This design was run with modified .lib files in place of the original ASAP7 PDK's. Gate delays, capacitances and power were changed (see the excerpt below), so these are not the results of the original ASAP7. The PDK's .lef, .gds and wire RC files are unchanged.

==> src/rtl/lapido_mem_pkg.sv <==
// Shared definitions for the Lapido MEM stage.
// Contents: default bus widths, the FSM state type, the word-alignment mask
// and a helper that tests an address for word alignment.
package lapido_mem_pkg;

  localparam int DEFAULT_DATA_WIDTH    = 32;
  localparam int DEFAULT_REG_SEL_WIDTH = 4;

  // Low address bits that must be zero for a word access.
  localparam logic [1:0] ALIGN_MASK = 2'b11;

  typedef enum logic {
    IDLE = 1'b0,
    WAIT = 1'b1
  } mem_state_t;

  function automatic logic is_word_aligned(input logic [1:0] addr_lsbs);
    return (addr_lsbs & ALIGN_MASK) == 2'b00;
  endfunction

endpackage

==> src/rtl/mem_wait_timer.sv <==
// Wait-state timer for the MEM stage.
// Counts cycles spent waiting for memory and flags the last allowed cycle.
// Ports:
//   clock, reset  - rising-edge clock, asynchronous active-low reset
//   load          - clear the count (start of a new access)
//   inc           - one more wait cycle elapsed
//   expired       - the current wait cycle is the TIMEOUT_CYCLES-th one
module mem_wait_timer #(
  parameter int TIMEOUT_CYCLES = 255
) (
  input  logic clock,
  input  logic reset,
  input  logic load,
  input  logic inc,
  output logic expired
);

  localparam int            CW    = $clog2(TIMEOUT_CYCLES + 1);
  localparam logic [CW-1:0] LIMIT = CW'(TIMEOUT_CYCLES);
  localparam logic [CW-1:0] LAST  = CW'(TIMEOUT_CYCLES - 1);

  logic [CW-1:0] count;

  // Wait-cycle counter; saturates at the limit instead of wrapping.
  always_ff @(posedge clock or negedge reset) begin
    if (!reset) begin
      count <= {CW{1'b0}};
    end else if (load) begin
      count <= {CW{1'b0}};
    end else if (inc && (count != LIMIT)) begin
      count <= count + CW'(1);
    end
  end

  // count holds completed wait cycles, so the cycle that sees LAST is the final one.
  assign expired = (count == LAST);

endmodule

==> src/rtl/mem_access_stage.sv <==
// MEM stage of the Lapido pipeline.
// Either passes the ALU result through to write-back, or runs one data-memory
// access over a req/ready handshake while stalling the pipeline, with a
// timeout that aborts a stuck access as a bus error.
// Ports:
//   clock, reset          - rising-edge clock, asynchronous active-low reset
//   ALUResult, storeData  - address / pass-through value, store data
//   memRead, memWrite     - load / store request
//   memToReg              - write-back source (1 = load data)
//   registerFileWrite     - destination register (0 = none)
//   memReq, memWe, memAddr, memWData - memory request side
//   memReady, memRData    - memory completion and read data
//   stall                 - freeze upstream registers
//   wbData, wbRegisterFileWrite, wbValid - write-back result
//   busError              - one-cycle error pulse
// Optional build macro MEM_ACCESS_PERF_EN adds stallCycles and accessCount
// saturating performance counters.
module mem_access_stage
  import lapido_mem_pkg::*;
#(
  parameter int DATA_WIDTH     = DEFAULT_DATA_WIDTH,
  parameter int REG_SEL_WIDTH  = DEFAULT_REG_SEL_WIDTH,
  parameter int TIMEOUT_CYCLES = 255
) (
  input  logic                     clock,
  input  logic                     reset,
  input  logic [DATA_WIDTH-1:0]    ALUResult,
  input  logic [DATA_WIDTH-1:0]    storeData,
  input  logic                     memRead,
  input  logic                     memWrite,
  input  logic                     memToReg,
  input  logic [REG_SEL_WIDTH-1:0] registerFileWrite,
  output logic                     memReq,
  output logic                     memWe,
  output logic [DATA_WIDTH-1:0]    memAddr,
  output logic [DATA_WIDTH-1:0]    memWData,
  input  logic                     memReady,
  input  logic [DATA_WIDTH-1:0]    memRData,
  output logic                     stall,
  output logic [DATA_WIDTH-1:0]    wbData,
  output logic [REG_SEL_WIDTH-1:0] wbRegisterFileWrite,
  output logic                     wbValid,
  output logic                     busError
`ifdef MEM_ACCESS_PERF_EN
  ,
  output logic [31:0]              stallCycles,
  output logic [31:0]              accessCount
`endif
);

  mem_state_t               state;
  mem_state_t               state_next;
  logic                     pass;
  logic                     issue;
  logic                     op_error;
  logic                     complete;
  logic                     timed_out;
  logic                     stall_int;
  logic                     timer_expired;
  logic [REG_SEL_WIDTH-1:0] dest_lat;
  logic                     to_reg_lat;

  mem_wait_timer #(
    .TIMEOUT_CYCLES(TIMEOUT_CYCLES)
  ) u_timer (
    .clock  (clock),
    .reset  (reset),
    .load   (issue),
    .inc    (state == WAIT),
    .expired(timer_expired)
  );

  // Next-state logic and decode of this cycle's retirement event.
  always_comb begin
    state_next = state;
    pass       = 1'b0;
    issue      = 1'b0;
    op_error   = 1'b0;
    complete   = 1'b0;
    timed_out  = 1'b0;
    case (state)
      IDLE: begin
        if (!memRead && !memWrite) begin
          pass = 1'b1;
        end else if ((memRead ^ memWrite) && is_word_aligned(ALUResult[1:0])) begin
          issue      = 1'b1;
          state_next = WAIT;
        end else begin
          op_error = 1'b1;
        end
      end
      WAIT: begin
        // Ready takes priority over a timeout in the same cycle.
        if (memReady) begin
          complete   = 1'b1;
          state_next = IDLE;
        end else if (timer_expired) begin
          timed_out  = 1'b1;
          state_next = IDLE;
        end else begin
          state_next = WAIT;
        end
      end
      default: begin
        state_next = IDLE;
      end
    endcase
  end

  // Stall covers the issuing cycle plus every wait cycle; forced low during reset
  // so an abandoned access releases the pipeline immediately.
  assign stall_int = (state == WAIT) || issue;
  assign stall     = reset && stall_int;

  // FSM state register.
  always_ff @(posedge clock or negedge reset) begin
    if (!reset) begin
      state <= IDLE;
    end else begin
      state <= state_next;
    end
  end

  // Memory request, latched instruction context and write-back registers.
  always_ff @(posedge clock or negedge reset) begin
    if (!reset) begin
      memReq              <= 1'b0;
      memWe               <= 1'b0;
      memAddr             <= {DATA_WIDTH{1'b0}};
      memWData            <= {DATA_WIDTH{1'b0}};
      wbData              <= {DATA_WIDTH{1'b0}};
      wbRegisterFileWrite <= {REG_SEL_WIDTH{1'b0}};
      wbValid             <= 1'b0;
      busError            <= 1'b0;
      dest_lat            <= {REG_SEL_WIDTH{1'b0}};
      to_reg_lat          <= 1'b0;
    end else begin
      wbValid  <= pass | op_error | complete | timed_out;
      busError <= op_error | timed_out;

      // wbData is only replaced by a real result; aborted instructions retire as nops.
      if (pass) begin
        wbData              <= ALUResult;
        wbRegisterFileWrite <= registerFileWrite;
      end else if (complete) begin
        wbData              <= to_reg_lat ? memRData : memAddr;
        wbRegisterFileWrite <= dest_lat;
      end else if (op_error || timed_out) begin
        wbRegisterFileWrite <= {REG_SEL_WIDTH{1'b0}};
      end

      if (issue) begin
        memReq     <= 1'b1;
        memWe      <= memWrite;
        memAddr    <= ALUResult;
        memWData   <= storeData;
        dest_lat   <= registerFileWrite;
        to_reg_lat <= memToReg;
      end else if (complete || timed_out) begin
        memReq <= 1'b0;
        memWe  <= 1'b0;
      end
    end
  end

`ifdef MEM_ACCESS_PERF_EN
  // Saturating counters of stalled cycles and completed handshakes.
  always_ff @(posedge clock or negedge reset) begin
    if (!reset) begin
      stallCycles <= 32'h0000_0000;
      accessCount <= 32'h0000_0000;
    end else begin
      if (stall_int && (stallCycles != 32'hFFFF_FFFF)) begin
        stallCycles <= stallCycles + 32'h0000_0001;
      end
      if (complete && (accessCount != 32'hFFFF_FFFF)) begin
        accessCount <= accessCount + 32'h0000_0001;
      end
    end
  end
`endif

endmodule
==> config.mk <==
export PLATFORM = asap7
export DESIGN_NAME = mem_access_stage
export DESIGN_NICKNAME = d
export VERILOG_FILES = /design/src/rtl/lapido_mem_pkg.sv /design/src/rtl/mem_wait_timer.sv /design/src/rtl/mem_access_stage.sv
export SDC_FILE = /design/constraint.sdc
export NUM_CORES = 1
export LEC_CHECK = 0
export BUFFER_PORTS_ARGS = -buffer_cell BUFx2_ASAP7_75t_R
export CAP_MARGIN = 20
export CORE_MARGIN = 2
export CORE_UTILIZATION = 58
export CORNER = TC
export CTS_CLUSTER_SIZE = 25
export DETAILED_ROUTE_END_ITERATION = 16
export GPL_TIMING_DRIVEN = 0
export PLACE_DENSITY = 0.91
export SKIP_CTS_REPAIR_TIMING = 1
export SYNTH_ARGS = -nofsm -noshare
export SYNTH_HDL_FRONTEND = slang
export SYNTH_HIERARCHICAL = 1
export SYNTH_MINIMUM_KEEP_SIZE = 0
export SYNTH_SLANG_ARGS = --single-unit
export TC_NLDM_LIB_FILES = /design/modified/asap7sc7p5t_AO_RVT_TT_nldm_211120.lib /design/modified/asap7sc7p5t_INVBUF_RVT_TT_nldm_220122.lib /design/modified/asap7sc7p5t_OA_RVT_TT_nldm_211120.lib /design/modified/asap7sc7p5t_SIMPLE_RVT_TT_nldm_211120.lib /design/modified/asap7sc7p5t_SEQ_RVT_TT_nldm_220123.lib
==> constraint.sdc <==
# times in ps, capacitances in fF
create_clock -name clock -period 580 [get_ports clock]
set_input_delay 116 -clock clock [delete_from_list [all_inputs] [get_ports clock]]
set_output_delay 116 -clock clock [all_outputs]
set_load 5 [all_outputs]
==> asap7_excerpts/config.mk <==
# From asap7/config.mk (excerpt)
# A value set with ?= is a default, which the design's own settings replace.
export DONT_USE_CELLS          = *x1p*_ASAP7* *xp*_ASAP7*
export DONT_USE_CELLS          += SDF* ICG*
export PLACE_DENSITY ?= 0.60
export MIN_ROUTING_LAYER       ?= M2
export MIN_CLK_ROUTING_LAYER   ?= M4
export MAX_ROUTING_LAYER       ?= M7
==> asap7_excerpts/tech.lef <==
# From asap7/lef/asap7_tech_1x_201209.lef (excerpt)
LAYER M1
  TYPE ROUTING ;
  DIRECTION VERTICAL ;
  PITCH 0.036 ;
  WIDTH 0.018 ;
END M1
LAYER M2
  TYPE ROUTING ;
  DIRECTION HORIZONTAL ;
  WIDTH 0.018 ;
  PITCH 0.045 0.036 ;
END M2
LAYER M3
  TYPE ROUTING ;
  DIRECTION VERTICAL ;
  PITCH 0.036 ;
  WIDTH 0.018 ;
END M3
LAYER M4
  TYPE ROUTING ;
  DIRECTION HORIZONTAL ;
  PITCH 0.048 ;
  WIDTH 0.024 ;
END M4
LAYER M5
  TYPE ROUTING ;
  DIRECTION VERTICAL ;
  PITCH 0.048 ;
  WIDTH 0.024 ;
END M5
LAYER M6
  TYPE ROUTING ;
  DIRECTION HORIZONTAL ;
  PITCH 0.064 ;
  WIDTH 0.032 ;
END M6
LAYER M7
  TYPE ROUTING ;
  DIRECTION VERTICAL ;
  PITCH 0.064 ;
  WIDTH 0.032 ;
  TYPE ROUTING ;
  DIRECTION VERTICAL ;
END M7
# From asap7/lef/asap7sc7p5t_28_R_1x_220121a.lef (excerpt)
SITE asap7sc7p5t
  CLASS CORE ;
  SIZE 0.054 BY 0.270 ;
END asap7sc7p5t
==> asap7_excerpts/setRC.tcl <==
# From asap7/setRC.tcl (excerpt)
# kohm/um and fF/um, for estimates until the routed wires are extracted.
set_layer_rc -layer M2 -resistance 4.62311E-02 -capacitance 1.84542E-01
set_layer_rc -layer M3 -resistance 3.63251E-02 -capacitance 1.53955E-01
set_layer_rc -layer M4 -resistance 2.03083E-02 -capacitance 1.89434E-01
set_layer_rc -layer M5 -resistance 1.93005E-02 -capacitance 1.71593E-01
set_layer_rc -layer M6 -resistance 1.18619E-02 -capacitance 1.76146E-01
set_layer_rc -layer M7 -resistance 1.25311E-02 -capacitance 1.47030E-01
set_wire_rc -signal -resistance 3.23151E-02 -capacitance 1.73323E-01
set_wire_rc -clock -resistance 5.13971E-02 -capacitance 1.44549E-01
==> asap7_excerpts/modified/cells.lib <==
/* modified .lib: these are not the original PDK's values */
/* Excerpt of the modified library that the flow read. It holds, for a selection of cell families,
   the type with the most instances after synthesis (run 1). It also covers part of the worst setup
   path after layout (run 1). Some of that path's arcs have their delay table, with only the index
   points near the path's slews and loads. Where several tables fit an arc's edges, the slowest sets
   its delay; tables that set no delay on this path are left out. Further tables are examples, with
   their first few index points only. Units and nominal conditions, the same in each file, are given
   once. Everything else is left out. */
/* /design/modified/asap7sc7p5t_AO_RVT_TT_nldm_211120.lib (modified) */
library (asap7sc7p5t_AO_RVT_TT_nldm_211120) {
  delay_model : table_lookup;
  capacitive_load_unit (1,ff);
  leakage_power_unit : "1pW";
  time_unit : "1ps";
  voltage_unit : "1V";
  nom_voltage : 0.7;
  lu_table_template (delay_template_7x7_x1) {
    variable_1 : input_net_transition;
    variable_2 : total_output_net_capacitance;
  }
  power_lut_template (power_template_7x7_x1) {
    variable_1 : input_transition_time;
    variable_2 : total_output_net_capacitance;
  }
  cell (AO21x1_ASAP7_75t_R) {
    area : 0.08748;
    leakage_power () {
      value : 103.133;
    }
    pin (Y) {
      direction : output;
      function : "(A1 * A2) + (B)";
      internal_power () {
        related_pin : "B";
        when : "(!A1 * !A2)";
        rise_power (power_template_7x7_x1) {
          index_1 ("5, 10");
          index_2 ("0.72, 1.44");
          values ( \
            "0.118254, 0.122997", \
            "0.113387, 0.117862" \
          );
        }
      }
    }
    pin (A1) {
      direction : input;
      capacitance : 0.400338;
    }
    pin (A2) {
      direction : input;
      capacitance : 0.410414;
    }
    pin (B) {
      direction : input;
      capacitance : 0.410931;
    }
  }
  cell (AOI21x1_ASAP7_75t_R) {
    area : 0.11664;
    pin (Y) {
      direction : output;
      function : "(!A1 * !B) + (!A2 * !B)";
      timing () {
        related_pin : "B";
        timing_sense : negative_unate;
        timing_type : combinational;
        when : "(A1 * !A2)";
        cell_rise (delay_template_7x7_x1) {
          index_1 ("10, 20");
          index_2 ("0.36, 0.72");
          values ( \
            "11.026, 12.5769", \
            "13.9925, 15.9222" \
          );
        }
      }
    }
    pin (A1) {
      direction : input;
      capacitance : 0.801014;
    }
    pin (A2) {
      direction : input;
      capacitance : 0.693568;
    }
    pin (B) {
      direction : input;
      capacitance : 0.816746;
    }
  }
}
/* /design/modified/asap7sc7p5t_INVBUF_RVT_TT_nldm_220122.lib (modified) */
library (asap7sc7p5t_INVBUF_RVT_TT_nldm_211120) {
  lu_table_template (delay_template_7x7_x1) {
    variable_1 : input_net_transition;
    variable_2 : total_output_net_capacitance;
  }
  power_lut_template (power_template_7x7_x1) {
    variable_1 : input_transition_time;
    variable_2 : total_output_net_capacitance;
  }
  cell (BUFx16f_ASAP7_75t_R) {
    area : 0.32076;
    pin (Y) {
      direction : output;
      function : "A";
      timing () {
        related_pin : "A";
        timing_sense : positive_unate;
        timing_type : combinational;
        cell_rise (delay_template_7x7_x1) {
          index_1 ("80, 160");
          index_2 ("23.04, 46.08, 92.16");
          values ( \
            "31.4197, 36.5634, 46.1971", \
            "39.3946, 44.7057, 54.3271" \
          );
        }
      }
    }
    pin (A) {
      direction : input;
      capacitance : 2.31845;
    }
  }
  cell (BUFx2_ASAP7_75t_R) {
    area : 0.0729;
    leakage_power () {
      value : 80.4913;
    }
    pin (Y) {
      direction : output;
      function : "A";
      timing () {
        related_pin : "A";
        timing_sense : positive_unate;
        timing_type : combinational;
        cell_rise (delay_template_7x7_x1) {
          index_1 ("5, 10, 20, 40");
          index_2 ("5.76, 11.52, 23.04, 46.08");
          values ( \
            "19.9061, 28.5884, 45.7297, 79.932", \
            "21.2857, 29.9163, 47.0387, 81.2452", \
            "23.6513, 32.2799, 49.4377, 83.6445", \
            "27.8422, 36.5077, 53.6214, 87.816" \
          );
        }
      }
      internal_power () {
        related_pin : "A";
        rise_power (power_template_7x7_x1) {
          index_1 ("5, 10");
          index_2 ("1.44, 2.88");
          values ( \
            "0.224193, 0.234914", \
            "0.219491, 0.229322" \
          );
        }
      }
    }
    pin (A) {
      direction : input;
      capacitance : 0.528936;
    }
  }
  cell (INVx1_ASAP7_75t_R) {
    area : 0.04374;
    leakage_power () {
      value : 50.6472;
    }
    pin (Y) {
      direction : output;
      function : "!A";
      timing () {
        related_pin : "A";
        timing_sense : negative_unate;
        timing_type : combinational;
        cell_fall (delay_template_7x7_x1) {
          index_1 ("20, 40, 80");
          index_2 ("0.72, 1.44, 2.88");
          values ( \
            "7.57958, 10.0307, 13.8013", \
            "9.95175, 13.367, 18.4374", \
            "13.0181, 17.7884, 24.8974" \
          );
        }
      }
    }
    pin (A) {
      direction : input;
      capacitance : 0.533138;
    }
  }
}
/* /design/modified/asap7sc7p5t_OA_RVT_TT_nldm_211120.lib (modified) */
library (asap7sc7p5t_OA_RVT_TT_nldm_211120) {
  lu_table_template (delay_template_7x7_x1) {
    variable_1 : input_net_transition;
    variable_2 : total_output_net_capacitance;
  }
  cell (OA21x2_ASAP7_75t_R) {
    area : 0.10206;
    leakage_power () {
      value : 151.149;
    }
    pin (Y) {
      direction : output;
      function : "(A1 * B) + (A2 * B)";
      timing () {
        related_pin : "A1";
        timing_sense : positive_unate;
        timing_type : combinational;
        cell_rise (delay_template_7x7_x1) {
          index_1 ("5, 10");
          index_2 ("1.44, 2.88, 5.76");
          values ( \
            "16.8279, 19.7702, 24.8769", \
            "18.0413, 20.9815, 26.0819" \
          );
        }
      }
    }
    pin (A1) {
      direction : input;
      capacitance : 0.393826;
    }
    pin (A2) {
      direction : input;
      capacitance : 0.415273;
    }
    pin (B) {
      direction : input;
      capacitance : 0.406584;
    }
  }
}
/* /design/modified/asap7sc7p5t_SIMPLE_RVT_TT_nldm_211120.lib (modified) */
library (asap7sc7p5t_SIMPLE_RVT_TT_nldm_211120) {
  lu_table_template (delay_template_7x7_x1) {
    variable_1 : input_net_transition;
    variable_2 : total_output_net_capacitance;
  }
  cell (AND4x1_ASAP7_75t_R) {
    area : 0.10206;
    leakage_power () {
      value : 42.3788;
    }
    pin (Y) {
      direction : output;
      function : "(A * B * C * D)";
      timing () {
        related_pin : "A";
        timing_sense : positive_unate;
        timing_type : combinational;
        cell_rise (delay_template_7x7_x1) {
          index_1 ("5, 10, 20");
          index_2 ("0.72, 1.44, 2.88");
          values ( \
            "18.4913, 21.3877, 26.2889", \
            "19.2839, 22.205, 27.07", \
            "21.1186, 24.0119, 28.8964" \
          );
        }
      }
    }
    pin (A) {
      direction : input;
      capacitance : 0.606512;
    }
    pin (B) {
      direction : input;
      capacitance : 0.563571;
    }
    pin (C) {
      direction : input;
      capacitance : 0.56029;
    }
    pin (D) {
      direction : input;
      capacitance : 0.579135;
    }
  }
  cell (NAND2x1_ASAP7_75t_R) {
    area : 0.08748;
    leakage_power () {
      value : 62.9525;
    }
    pin (Y) {
      direction : output;
      function : "(!A) + (!B)";
      timing () {
        related_pin : "A";
        timing_sense : negative_unate;
        timing_type : combinational;
        cell_rise (delay_template_7x7_x1) {
          index_1 ("5, 10");
          index_2 ("0.72, 1.44, 2.88");
          values ( \
            "11.9337, 15.3425, 21.9912", \
            "13.9064, 17.4271, 24.0536" \
          );
        }
      }
    }
    pin (A) {
      direction : input;
      capacitance : 0.861459;
    }
    pin (B) {
      direction : input;
      capacitance : 0.861588;
    }
  }
  cell (NOR2x1_ASAP7_75t_R) {
    area : 0.08748;
    leakage_power () {
      value : 40.2108;
    }
    pin (Y) {
      direction : output;
      function : "(!A * !B)";
      timing () {
        related_pin : "A";
        timing_sense : negative_unate;
        timing_type : combinational;
        cell_rise (delay_template_7x7_x1) {
          index_1 ("5, 10");
          index_2 ("0.72, 1.44, 2.88");
          values ( \
            "6.2674, 8.16202, 11.8945", \
            "7.28277, 9.19235, 12.9442" \
          );
        }
      }
    }
    pin (A) {
      direction : input;
      capacitance : 0.86117;
    }
    pin (B) {
      direction : input;
      capacitance : 0.874775;
    }
  }
  cell (OR4x1_ASAP7_75t_R) {
    area : 0.10206;
    leakage_power () {
      value : 41.7486;
    }
    pin (Y) {
      direction : output;
      function : "(A) + (B) + (C) + (D)";
      timing () {
        related_pin : "A";
        timing_sense : positive_unate;
        timing_type : combinational;
        cell_rise (delay_template_7x7_x1) {
          index_1 ("5, 10, 20");
          index_2 ("0.72, 1.44, 2.88");
          values ( \
            "13.3615, 16.3966, 22.1613", \
            "15.0395, 18.0602, 23.8303", \
            "17.9252, 20.9477, 26.7253" \
          );
        }
      }
    }
    pin (A) {
      direction : input;
      capacitance : 0.470978;
    }
    pin (B) {
      direction : input;
      capacitance : 0.435965;
    }
    pin (C) {
      direction : input;
      capacitance : 0.432744;
    }
    pin (D) {
      direction : input;
      capacitance : 0.448113;
    }
  }
  cell (TIEHIx1_ASAP7_75t_R) {
    area : 0.04374;
    leakage_power () {
      value : 0.464721;
    }
    pin (H) {
      direction : output;
      function : "1";
    }
  }
  cell (XNOR2x2_ASAP7_75t_R) {
    area : 0.16038;
    leakage_power () {
      value : 201.056;
    }
    pin (Y) {
      direction : output;
      function : "(A * B) + (!A * !B)";
      timing () {
        related_pin : "A";
        timing_sense : positive_unate;
        timing_type : combinational;
        when : "B";
        cell_rise (delay_template_7x7_x1) {
          index_1 ("5, 10, 20");
          index_2 ("1.44, 2.88");
          values ( \
            "16.5346, 19.3251", \
            "17.4064, 20.1965", \
            "19.1039, 21.8848" \
          );
        }
      }
    }
    pin (A) {
      direction : input;
      capacitance : 0.671132;
    }
    pin (B) {
      direction : input;
      capacitance : 0.64884;
    }
  }
}
/* /design/modified/asap7sc7p5t_SEQ_RVT_TT_nldm_220123.lib (modified) */
library (asap7sc7p5t_SEQ_RVT_TT_nldm_220123) {
  lu_table_template (delay_template_7x7) {
    variable_1 : input_net_transition;
    variable_2 : total_output_net_capacitance;
  }
  power_lut_template (passive_power_template_7x1) {
    variable_1 : input_transition_time;
  }
  cell (DFFASRHQNx1_ASAP7_75t_R) {
    area : 0.37908;
    leakage_power () {
      value : 201.988;
    }
    pin (QN) {
      direction : output;
      function : "IQN";
      timing () {
        related_pin : "CLK";
        timing_sense : non_unate;
        timing_type : rising_edge;
        cell_rise (delay_template_7x7) {
          index_1 ("5, 10");
          index_2 ("0.72, 1.44, 2.88");
          values ( \
            "42.0545, 46.3075, 53.3013", \
            "43.4688, 47.7204, 54.7189" \
          );
        }
      }
    }
    pin (CLK) {
      direction : input;
      capacitance : 0.337916;
      internal_power () {
        when : "(!D * !RESETN * !SETN * !QN)";
        rise_power (passive_power_template_7x1) {
          index_1 ("5, 10");
          values ( \
            "0.309736, 0.306365" \
          );
        }
      }
    }
    pin (D) {
      direction : input;
      capacitance : 0.410026;
    }
    pin (RESETN) {
      direction : input;
      capacitance : 0.540047;
    }
    pin (SETN) {
      direction : input;
      capacitance : 0.787999;
    }
    ff (IQN,IQNN) {
      clear : "!SETN";
      clocked_on : "CLK";
      next_state : "!D";
      preset : "!RESETN";
    }
  }
}
The following results are with the modified .lib, not the original.
; Cells and area after synthesis (run 1), for the excerpt's cell types
[synth_cells_by_type]
columns = lib_cell, n, total_area_um2
row1 = INVx1, 155, 6.780
row2 = BUFx2, 125, 9.112
row3 = DFFASRHQNx1, 118, 44.731
row4 = AO21x1, 99, 8.661
row5 = AND4x1, 68, 6.940
row6 = NOR2x1, 38, 3.324
row7 = OA21x2, 33, 3.368
row8 = AOI21x1, 4, 0.467
row9 = OR4x1, 4, 0.408
row10 = NAND2x1, 3, 0.262
row11 = TIEHIx1, 2, 0.087
row12 = XNOR2x2, 1, 0.160
row13 = other types (17), 101, 13.530
row14 = total, 751, 97.832

; Slew, load and delay along the final worst setup path (run 1)
; Loads are pin plus wire capacitance. Wire resistance can move a delay away from a plain table lookup.
[layout_launch]
path_kind = input-to-output
port_arrival_ps = 116.0
[layout_path_arcs]
columns = lib_cell, arc, edges, input_wire_delay_ps, input_transition_ps, fanout, output_load_fF, cell_delay_ps, t_out_ps
row1 = BUFx2, A to Y, rise to rise, 0.0, 0.2, 36, 29.12, 48.1, 164.1
row2 = BUFx16f, A to Y, rise to rise, 5.0, 109.3, 46, 32.04, 31.2, 200.3
row3 = INVx1, A to Y, rise to fall, 14.7, 51.5, 1, 0.86, 11.6, 226.6
row4 = AOI21x1, B to Y, fall to rise, 0.1, 12.8, 1, 0.66, 13.2, 239.9
row5 = BUFx2, A to Y, rise to rise, 0.1, 15.4, 1, 5.85, 22.2, 262.2
[layout_path_end]
t_arrival_ps = 263.1
required_ps = 464.0
setup_slack_ps = 200.9

The following results are with the modified .lib, not the original.
==> flow_summary.rst, run 1 <==
.. list-table::
   :header-rows: 1

   * - Metric
     - Value
   * - Result of the run
     - finished clean
   * - Clock latency reported for the late side of the worst-skew pair
     - 59 ps
   * - Site Rows
     - 47
   * - Netlist area before placement
     - between 90 and 100 sq um
   * - Placer Congestion
     - between 0.5 and 0.6
   * - Setup_tns
     - 0 ps
   * - Area fraction of the dominant cell type after synthesis
     - between 40% and 50%
   * - DP Area
     - 122 sq um
   * - Share of final-layout standard cells stronger than drive strength 1
     - 38.2%
   * - Slew at the pin with the worst max-slew slack
     - 113 ps
   * - Number of iterations in the first detailed-routing pass
     - 4
   * - Area of the die
     - 289 sq um
   * - Worst Setup Slack post-DPL
     - 207 ps
   * - Final core area utilization
     - between 70% and 80%
   * - Number of placed instances with taps included
     - 1,173
   * - Detail Route Antenna Nets
     - 0
   * - Horiz. Die Dim
     - 17.0 microns
   * - Register area share after synthesis
     - 45.7%
   * - Final critical path time including I/O delays and setup
     - between 300 and 400 ps
   * - Pin count of the biggest net entering global routing
     - 47
   * - Largest fanout on the critical path
     - 46
   * - Count of antenna diodes in the layout
     - 0
   * - Arrival time reported for the critical path endpoint
     - 263 ps
   * - Worst slew margin
     - roughly 65%
   * - Worst Hold Class
     - flip-flop to flip-flop
   * - Yosys cell types
     - 29
   * - Count of mapped cells out of synthesis
     - 751
   * - Number of filler instances in the final layout
     - 779
   * - GR Overflow Total
     - 0
   * - Layout Skew
     - 3.40 ps
   * - CP required
     - around 460 ps
   * - Clock tree from TritonCTS
     - done
   * - Number of levels in the clock H-tree
     - 4
   * - Post-CTS clock slew at the launch and capture registers of the worst setup and hold paths
     - about 8.4 ps
   * - Timing-limited maximum frequency
     - 2640 MHz
   * - Cell area power density
     - approximately 8600 nW/um^2
   * - Crit path capture type
     - output port
   * - Worst-case clock buffer depth
     - 2
   * - Fin. max-slew vios
     - 0
   * - DP HPWL
     - 2.05 mm
   * - Leakage power of the design
     - between 50 and 60 nW
   * - Die boundary height
     - 17.0 microns
   * - Kind of critical path
     - primary input to output port
   * - Nets
     - approximately 1,200
   * - Vias/cell
     - 6.82
   * - Reg2reg setup slack
     - just under 300 ps
   * - Number of cells on the worst reg-to-reg path
     - 8
   * - Area Growth Syn to Fin
     - 29.0%
   * - Number of register bits inferred by synthesis
     - 118
   * - List of most frequent post-synthesis cells
     - INVx1 (155), BUFx2 (125), DFFASRHQNx1 (118)
   * - Critical Path Start Type
     - primary input
   * - Initial core utilization
     - between 50% and 60%
   * - Main synth FF type
     - DFFASRHQNx1
   * - Core Area
     - 164 sq um
   * - Share of the cycle needed by the critical path after routing
     - 65.4%
   * - Routed Wire Length
     - 2.64 mm
   * - Total setup violations reported at the end of the flow
     - 0
   * - Number of top-level design ports
     - 211
   * - Library cell with the highest instance count after synthesis
     - INVx1
   * - Total clock buffers created by CTS
     - 17
   * - Clock Sink Count
     - 118
   * - Final hold violations
     - 0
   * - Unrepaired setup endpoints after global routing
     - false
   * - Finished layout cell area
     - between 100 and 150 sq um
   * - Post-Layout Cell Count
     - 1,203
   * - Number of vias after detailed routing
     - 8,205
   * - Input/output buffers
     - 210
   * - Initial DRC count
     - slightly above 200
   * - Wire length of the first global-routing pass
     - 4.00 mm
   * - Count of maximum capacitance violations
     - 0
   * - VDD IR max
     - 2.95 mV
   * - Total routing resource utilization after global routing
     - 11.0%
   * - Final WS setup
     - 201 ps
   * - Cells on Worst Hold Path
     - 1
   * - Post-Synthesis Mean Instance Area
     - 0.130 sq um
   * - Area leader, netlist
     - DFFASRHQNx1
   * - Synthesis warning total
     - 33
   * - Dominant cells by area after synthesis
     - DFFASRHQNx1 (46%), BUFx2 (9.3%), AO21x1 (8.9%)
   * - DRC violations left
     - 0
   * - Cell at the root of the clock tree
     - BUFx4
   * - Post-synth ARST share
     - 100%
   * - Final routed wire length divided by cell count
     - roughly 2.2 microns
   * - Via count of the first global-routing pass
     - 7,512
## worst max-delay path: stages
cell and delay [ps]:
BUFx2 48, BUFx16f 31, INVx1 12, AOI21x1 13, BUFx2 22
## cells in the final DEF (no fill, tap or decap), drive strengths merged
cell type / Yosys / layout
BUF: 131 / 370
INV: 155 / 158
DFFASRHQN: 118 / 118
TIEHI: 2 / 118
AO21: 99 / 99
AND4: 68 / 68
NOR2: 38 / 38
AND3: 35 / 35
OA21: 33 / 33
AOI221: 32 / 32
AND2: 5 / 5
AOI21: 4 / 4
AO222: 4 / 4
OR4: 4 / 4
OR3: 4 / 4
NAND2: 3 / 3
OR2: 3 / 3
OAI21: 3 / 3
AO32: 2 / 2
OA211: 2 / 2
XOR2: 1 / 1
NAND3: 1 / 1
OR5: 1 / 1
XNOR2: 1 / 1
AOI211: 1 / 1
AO221: 1 / 1
## area by class of cell
cell class,count,area [sq um],share of cell area [%]
well taps,94,2.74,2.17
flip-flops and latches,118,44.7,35.5
clock buffers,27,4.40,3.49
repair buffers,212,16.0,12.6
inverters,155,6.78,5.37
plain buffers,131,9.70,7.68
multi-input cells,345,36.5,29.0
clock inverters,3,0.175,0.139
tie cells,118,5.16,4.09
## through the flow
stage | hold slack [ps] | total power [mW]
floorplan | 45.3 | 0.684
global route | 52.7 | 1.11
finish | 49.6 | 1.09
CTS | 48.7 | 1.09
detailed placement | 48.1 | 0.813
global placement | 46.7 | 0.806
## cell families after synthesis
logic type      count (synthesis)  synth area share (%)
compound gates                181                  21.3
xor+xnor                        2                 0.328
buf+inv                       286                  16.8
flops                         118                  45.7
other cells                     2                0.0894
simple gates                  162                  15.7
## sequential cells by signal, indices dropped and copies added, names as in the netlist
register             cells
memAddr                 32
memWData                32
wbData                  32
u_timer/count            8
dest_lat                 4
wbRegisterFileWrite      4
busError                 1
memReq                   1
memWe                    1
state                    1
to_reg_lat               1
wbValid                  1
## routing by layer
metal / wire [microns] / part of all wire, % / up-vias / global-route usage, %
M1: - / - / 3003 / -
M2: 811 / 31 / 4259 / 22.6
M3: 1230 / 47 / 780 / 22.0
M4: 388 / 15 / 161 / 4.38
M5: 201 / 7.6 / 2 / 5.12
M6: 1 / 0.038 / 0 / 0
M7: 0 / 0 / - / 0
## path summary, 6_finish.rpt
| path | startpoint | to |
|---|---|---|
| worst min-delay path | memWData[26]$_DFFE_PN0P_ | memWData[26]$_DFFE_PN0P_ |
| worst max register to register | u_timer/count[4]$_DFFE_PN0P_ | wbRegisterFileWrite[1]$_DFFE_PN0P_ |
| min in group asynchronous | reset | wbValid$_DFF_PN0_ |
| worst min register to register | memWData[26]$_DFFE_PN0P_ | memWData[26]$_DFFE_PN0P_ |
| max in group asynchronous | reset | memAddr[4]$_DFFE_PN0P_ |
| worst max-delay path | reset | stall |
## power by group
| part | switching [mW] | internal, mW | total, mW |
|---|---|---|---|
| clock network | 0.0787 | 0.195 | 0.274 |
| logic | 0.231 | 0.221 | 0.453 |
| registers | 0.0253 | 0.334 | 0.359 |
| total | 0.335 | 0.750 | 1.09 |
No activity file was read; power rests on OpenSTA's default activity.
==> run 2, diff against run 1 <==
CORE_UTILIZATION = 49   (was 58)
PLACE_DENSITY = 0.83   (was 0.91)
clock period = 310 ps   (was 580 ps; I/O delays follow)
The following results are with the modified .lib, not the original.
==> flow_summary.rst, run 2 (synthesis results as in run 1) <==
.. list-table::
   :header-rows: 1

   * - Metric
     - Value
   * - Result of the run
     - finished clean
   * - Clock Sink Count
     - 118
   * - Nets
     - between 1,000 and 1,500
   * - Count of antenna diodes in the layout
     - 0
   * - CP Cell Sequence
     - OR4x1 > OR5x1 > INVx1 > INVx1 > AO32x1 > BUFx3 > AO222x2 > BUFx3
   * - Area Growth Syn to Fin
     - 29.9%
   * - Number of top-level design ports
     - ~210
   * - Number of vias after detailed routing
     - slightly above 8,000
   * - Initial DRC count
     - 152
   * - Worst Hold Class
     - primary input to async pin
   * - Total power
     - 2.09 mW
   * - Slowest stage delay, CP
     - 63 ps
   * - Number of levels in the clock H-tree
     - 4
   * - Final critical path time including I/O delays and setup
     - around 290 ps
   * - Worst path depth
     - 8
   * - Sum of buffers and inverters on the critical path
     - 4
   * - Kind of critical path
     - flip-flop to flip-flop
   * - DP HPWL
     - around 2.1 mm
   * - Sum of M3 wire segment lengths after detailed routing
     - 1.25 mm
   * - Slew at the pin with the worst max-slew slack
     - roughly 120 ps
   * - Worst slack on hold paths
     - approximately 14 ps
   * - Final core area utilization
     - between 60% and 70%
   * - CP required
     - 363 ps
   * - Number of placed instances with taps included
     - around 1,200
   * - Routed Wire Length
     - 2.67 mm
   * - Final hold violations
     - 0
   * - Horiz. Die Dim
     - 18.1 microns
   * - Fin. max-slew vios
     - 0
   * - Site Rows
     - 51
   * - Critical Path Start Type
     - flip-flop
   * - DRC violations left
     - 0
   * - Vias/cell
     - 6.65
   * - Core Area
     - 193 sq um
   * - Die boundary height
     - 18.1 microns
   * - Number of filler instances in the final layout
     - ~1,100
   * - Most common library cell in the layout ignoring fill and taps
     - BUFx2
   * - Layout Skew
     - between 5 and 6 ps
   * - Post-CTS clock slew at the launch and capture registers of the worst setup and hold paths
     - 10 ps
   * - Worst slew margin
     - 62.0%
   * - Clock latency reported for the late side of the worst-skew pair
     - 61 ps
   * - Share of the cycle needed by the critical path after routing
     - a little over 90%
   * - Via count of the first global-routing pass
     - 7,274
   * - Largest fanout on the critical path
     - 7
   * - Setup_tns
     - 0 ps
   * - GR Overflow Total
     - 0
   * - Timing-limited maximum frequency
     - around 3500 MHz
   * - Clock tree from TritonCTS
     - done
   * - Routed wire length on M4
     - 374 microns
   * - Cell area power density
     - 16,500 nW/um^2
   * - Crit path capture type
     - flip-flop
   * - Share of final-layout standard cells stronger than drive strength 1
     - 38.3%
   * - Reg-to-reg critical path startpoint
     - u_timer/count[4]$_DFFE_PN0P_
   * - Detail Route Antenna Nets
     - 0
   * - Pin count of the biggest net entering global routing
     - 45
   * - Area of the die
     - around 330 sq um
   * - Leakage power of the design
     - 58.2 nW
   * - Final routed wire length divided by cell count
     - between 2 and 2.5 microns
   * - Worst-case clock buffer depth
     - 2
   * - Total routing resource utilization after global routing
     - just under 10%
   * - Reg2reg setup slack
     - 21 ps
   * - Count of maximum capacitance violations
     - 0
   * - Cell at the root of the clock tree
     - BUFx4
   * - Arrival time reported for the critical path endpoint
     - 342 ps
   * - Commonest non-fill, non-tap cells in the layout
     - BUFx2 (335), INVx1 (155), DFFASRHQNx1 (118), TIEHIx1 (118), AO21x1 (99)
   * - Critical-path top delay cell
     - DFFASRHQNx1
   * - DRT M2 WL
     - 831 microns
   * - Unrepaired setup endpoints after global routing
     - false
   * - Cell class contributing the biggest share of worst-path delay
     - simple AND/OR/NAND/NOR gates
   * - Wire length of the first global-routing pass
     - 3.96 mm
   * - Total setup violations reported at the end of the flow
     - 0
   * - Setup crit start
     - u_timer/count[4]$_DFFE_PN0P_
   * - Leading registers by flop count
     - memAddr: 32 flops, memWData: 32 flops, wbData: 32 flops
   * - End point of the critical path
     - wbRegisterFileWrite[3]$_DFFE_PN0P_
   * - Reg-to-Reg End
     - wbRegisterFileWrite[3]$_DFFE_PN0P_
   * - Number of cells on the worst reg-to-reg path
     - 8
   * - Number of iterations in the first detailed-routing pass
     - 4
   * - Input/output buffers
     - between 200 and 250
   * - VDD IR max
     - 5.24 mV
   * - Initial core utilization
     - 50.6%
   * - Placer Congestion
     - just under 0.6
   * - Post-Layout Cell Count
     - 1,213
   * - Total clock buffers created by CTS
     - 17
[run 2: changes by cell type in the layout (fill, tap and decap cells not counted)]
cell	before	now
BUFx5	4	3
INVx3	0	1
BUFx10	17	21
INVx4	0	3
BUFx2	340	335
[run 2: per-layer routing]
| layer | part of all wire (%) | global-route usage, % |
|---|---|---|
| M4 | 14 | 4.17 |
| M5 | 7.8 | 4.84 |
| M2 | 31 | 19.5 |
| M6 | 0 | 0 |
| M3 | 47 | 18.9 |
| M7 | 0 | 0 |
[run 2: worst min-delay path by stage]
| stage | startpoint | to | slack (ps) | depth (start not counted) |
|---|---|---|---|---|
| floorplan | reset | busError$_DFF_PN0_ | 45 | 0 |
| global placement | memWData[26]$_DFFE_PN0P_ | memWData[26]$_DFFE_PN0P_ | 47 | 1 |
| detailed placement | memWData[26]$_DFFE_PN0P_ | memWData[26]$_DFFE_PN0P_ | 48 | 1 |
| CTS | reset | memWData[12]$_DFFE_PN0P_ | 18 | 1 |
| global route | reset | memWData[13]$_DFFE_PN0P_ | 15 | 1 |
| finish | reset | memWData[11]$_DFFE_PN0P_ | 14 | 1 |
[run 2: metrics by stage]
step / setup WS [ps] / area, sq um
floorplan: 41.7 / 103
global placement: -19.8 / 121
detailed placement: 27.4 / 122
CTS: 24.1 / 127
global route: 15.1 / 127
finish: 20.6 / 127
[run 2: report_power, final]
group / switching, mW / internal (mW) / total (mW) / leakage (nW)
combinational: 0.430 / 0.414 / 0.844 / 39.3
sequential: 0.0483 / 0.624 / 0.672 / 14.2
clock: 0.164 / 0.413 / 0.577 / 4.68
total: 0.642 / 1.45 / 2.09 / 58.2
[run 2: area by class of cell]
cell class | count | area [sq um] | area share [%]
flip-flops and latches | 118 | 44.7 | 35.2
multi-input cells | 345 | 36.5 | 28.8
repair buffers | 212 | 16.0 | 12.6
plain buffers | 131 | 9.70 | 7.63
inverters | 155 | 6.78 | 5.34
tie cells | 118 | 5.16 | 4.06
clock buffers | 25 | 4.74 | 3.73
well taps | 102 | 2.97 | 2.34
clock inverters | 7 | 0.510 | 0.402
==> run 3, diff against run 2 <==
CORE_ASPECT_RATIO = 0.5   (was not set)
The following results are with the modified .lib, not the original.
==> flow_summary.rst, run 3 (synthesis results as in run 1) <==
.. list-table::
   :header-rows: 1

   * - Metric
     - Value
   * - Result of the run
     - finished clean
   * - Input/output buffers
     - 210
   * - Via count of the first global-routing pass
     - 7,732
   * - Reg-to-Reg End
     - wbRegisterFileWrite[1]$_DFFE_PN0P_
   * - Vias/cell
     - between 6 and 7
   * - Arrival time reported for the critical path endpoint
     - 342 ps
   * - Horiz. Die Dim
     - 24.0 microns
   * - Placer Congestion
     - 0.584
   * - Core Area
     - 194 sq um
   * - Clock Sink Count
     - 118
   * - Reg-to-reg critical path startpoint
     - u_timer/count[4]$_DFFE_PN0P_
   * - Number of levels in the clock H-tree
     - 4
   * - Total setup violations reported at the end of the flow
     - 0
   * - Area Growth Syn to Fin
     - 29.6%
   * - Initial core utilization
     - 50.5%
   * - Cell area power density
     - about 17,000 nW/um^2
   * - Detail Route Antenna Nets
     - 0
   * - Pin count of the biggest net entering global routing
     - 52
   * - Worst Setup Slack post-DPL
     - ~27 ps
   * - DRC violations left
     - 0
   * - Site Rows
     - 36
   * - Commonest non-fill, non-tap cells in the layout
     - BUFx2 (335), INVx1 (155), DFFASRHQNx1 (118), TIEHIx1 (118), AO21x1 (99)
   * - Total routing resource utilization after global routing
     - 9.64%
   * - Worst path depth
     - 8
   * - Leakage power of the design
     - 58.7 nW
   * - Cell class contributing the biggest share of worst-path delay
     - simple AND/OR/NAND/NOR gates
   * - Number of vias after detailed routing
     - 8,209
   * - Total power
     - 2.16 mW
   * - Critical Path Start Type
     - flip-flop
   * - Share of the cycle needed by the critical path after routing
     - between 90% and 100%
   * - GR Overflow Total
     - 0
   * - Sum of buffers and inverters on the critical path
     - 4
   * - Number of top-level design ports
     - 211
   * - Most common library cell in the layout ignoring fill and taps
     - BUFx2
   * - Layout Skew
     - 3.51 ps
   * - Crit path capture type
     - flip-flop
   * - Final critical path time including I/O delays and setup
     - 290 ps
   * - Share of final-layout standard cells stronger than drive strength 1
     - a little under two fifths
   * - Worst slew margin
     - approximately two thirds
   * - Number of cells on the worst reg-to-reg path
     - 8
   * - Cell at the root of the clock tree
     - BUFx4
   * - Count of antenna diodes in the layout
     - 0
   * - Clock tree from TritonCTS
     - done
   * - VDD IR max
     - 7.34 mV
   * - Slew at the pin with the worst max-slew slack
     - approximately 100 ps
   * - Final WS setup
     - 20.3 ps
   * - Number of iterations in the first detailed-routing pass
     - 4
   * - Die boundary height
     - 14.0 microns
   * - Largest fanout on the critical path
     - 7
   * - Unrepaired setup endpoints after global routing
     - false
   * - Count of maximum capacitance violations
     - 0
   * - Nets
     - 1,204
   * - Post-CTS clock slew at the launch and capture registers of the worst setup and hold paths
     - 9 ps
   * - Kind of critical path
     - flip-flop to flip-flop
   * - Worst Hold Class
     - primary input to async pin
   * - Setup crit start
     - u_timer/count[4]$_DFFE_PN0P_
   * - Clock latency reported for the late side of the worst-skew pair
     - 59 ps
   * - Worst-case clock buffer depth
     - 2
   * - Leading registers by flop count
     - memAddr: 32 flops, memWData: 32 flops, wbData: 32 flops
   * - CP required
     - 363 ps
   * - End point of the critical path
     - wbRegisterFileWrite[1]$_DFFE_PN0P_
   * - Reg2reg setup slack
     - 20 ps
   * - DP HPWL
     - 2.13 mm
   * - Fin. max-slew vios
     - 0
   * - Timing-limited maximum frequency
     - approximately 3500 MHz
   * - Wire length of the first global-routing pass
     - 4.12 mm
   * - Initial DRC count
     - between 200 and 250
   * - Routed Wire Length
     - 2.73 mm
   * - Slowest stage delay, CP
     - approximately 63 ps
   * - CP Cell Sequence
     - OR4x1 > OR5x1 > INVx1 > INVx1 > AO32x1 > BUFx3 > AO222x2 > BUFx3
   * - Critical-path top delay cell
     - DFFASRHQNx1
   * - Area of the die
     - 336 sq um
   * - Final routed wire length divided by cell count
     - 2.31 microns
   * - Total clock buffers created by CTS
     - 17
   * - Final hold violations
     - 0
run 3: worst min path at each step:
stage | startpoint | end | slack [ps] | depth (start not counted)
4_1_cts | reset | memAddr[10]$_DFFE_PN0P_ | 19 | 1
5_1_grt | reset | memAddr[10]$_DFFE_PN0P_ | 18 | 1
3_5_place_dp | memWData[26]$_DFFE_PN0P_ | memWData[26]$_DFFE_PN0P_ | 48 | 1
2_1_floorplan | reset | busError$_DFF_PN0_ | 45 | 0
3_3_place_gp | memWData[26]$_DFFE_PN0P_ | memWData[26]$_DFFE_PN0P_ | 47 | 1
6_report | reset | memAddr[10]$_DFFE_PN0P_ | 19 | 1
run 3: metal layers:
metal / wire, microns / track usage, % / vias to the layer above
M1: - / - / 3005
M2: 860 / 19.0 / 4305
M3: 1280 / 19.4 / 683
M4: 311 / 3.37 / 212
M5: 282 / 5.76 / 2
M6: 0 / 0 / 2
M7: 0 / 0 / -
run 3: layout make-up:
class                      instances  area, sq um
clock inverter                     4        0.292
fill                            1050         66.9
multi-input combinational        345         36.5
tap                               72         2.10
buffer                           131         9.70
timing repair buffer             212         16.0
tie                              118         5.16
clock buffer                      28         5.50
sequential                       118         44.7
inverter                         155         6.78
run 3: worst register-to-register path: cells and delay by family, from the launching register on:
kind,cells,stage delay [ps]
compound gates,2,78
buf+inv,4,50
simple gates,2,93
flops,1,63
run 3: power breakdown:
part / switching [mW] / internal [mW] / leakage (nW)
combinational: 0.431 / 0.414 / 39.3
clock: 0.166 / 0.477 / 5.14
sequential: 0.0484 / 0.624 / 14.2
run 3: stage by stage:
step                hold slack (ps)  cell area (sq um)  setup TNS, ps  utilization [%]  cells
floorplan                      44.6                103              0                -    867
global placement               46.8                120          -23.5             62.1   1149
detailed placement             47.9                121              0             62.5   1151
CTS                            19.2                127              0             65.4   1183
global route                   17.9                127              0             65.4   1183
finish                         18.7                127              0             65.4   1183
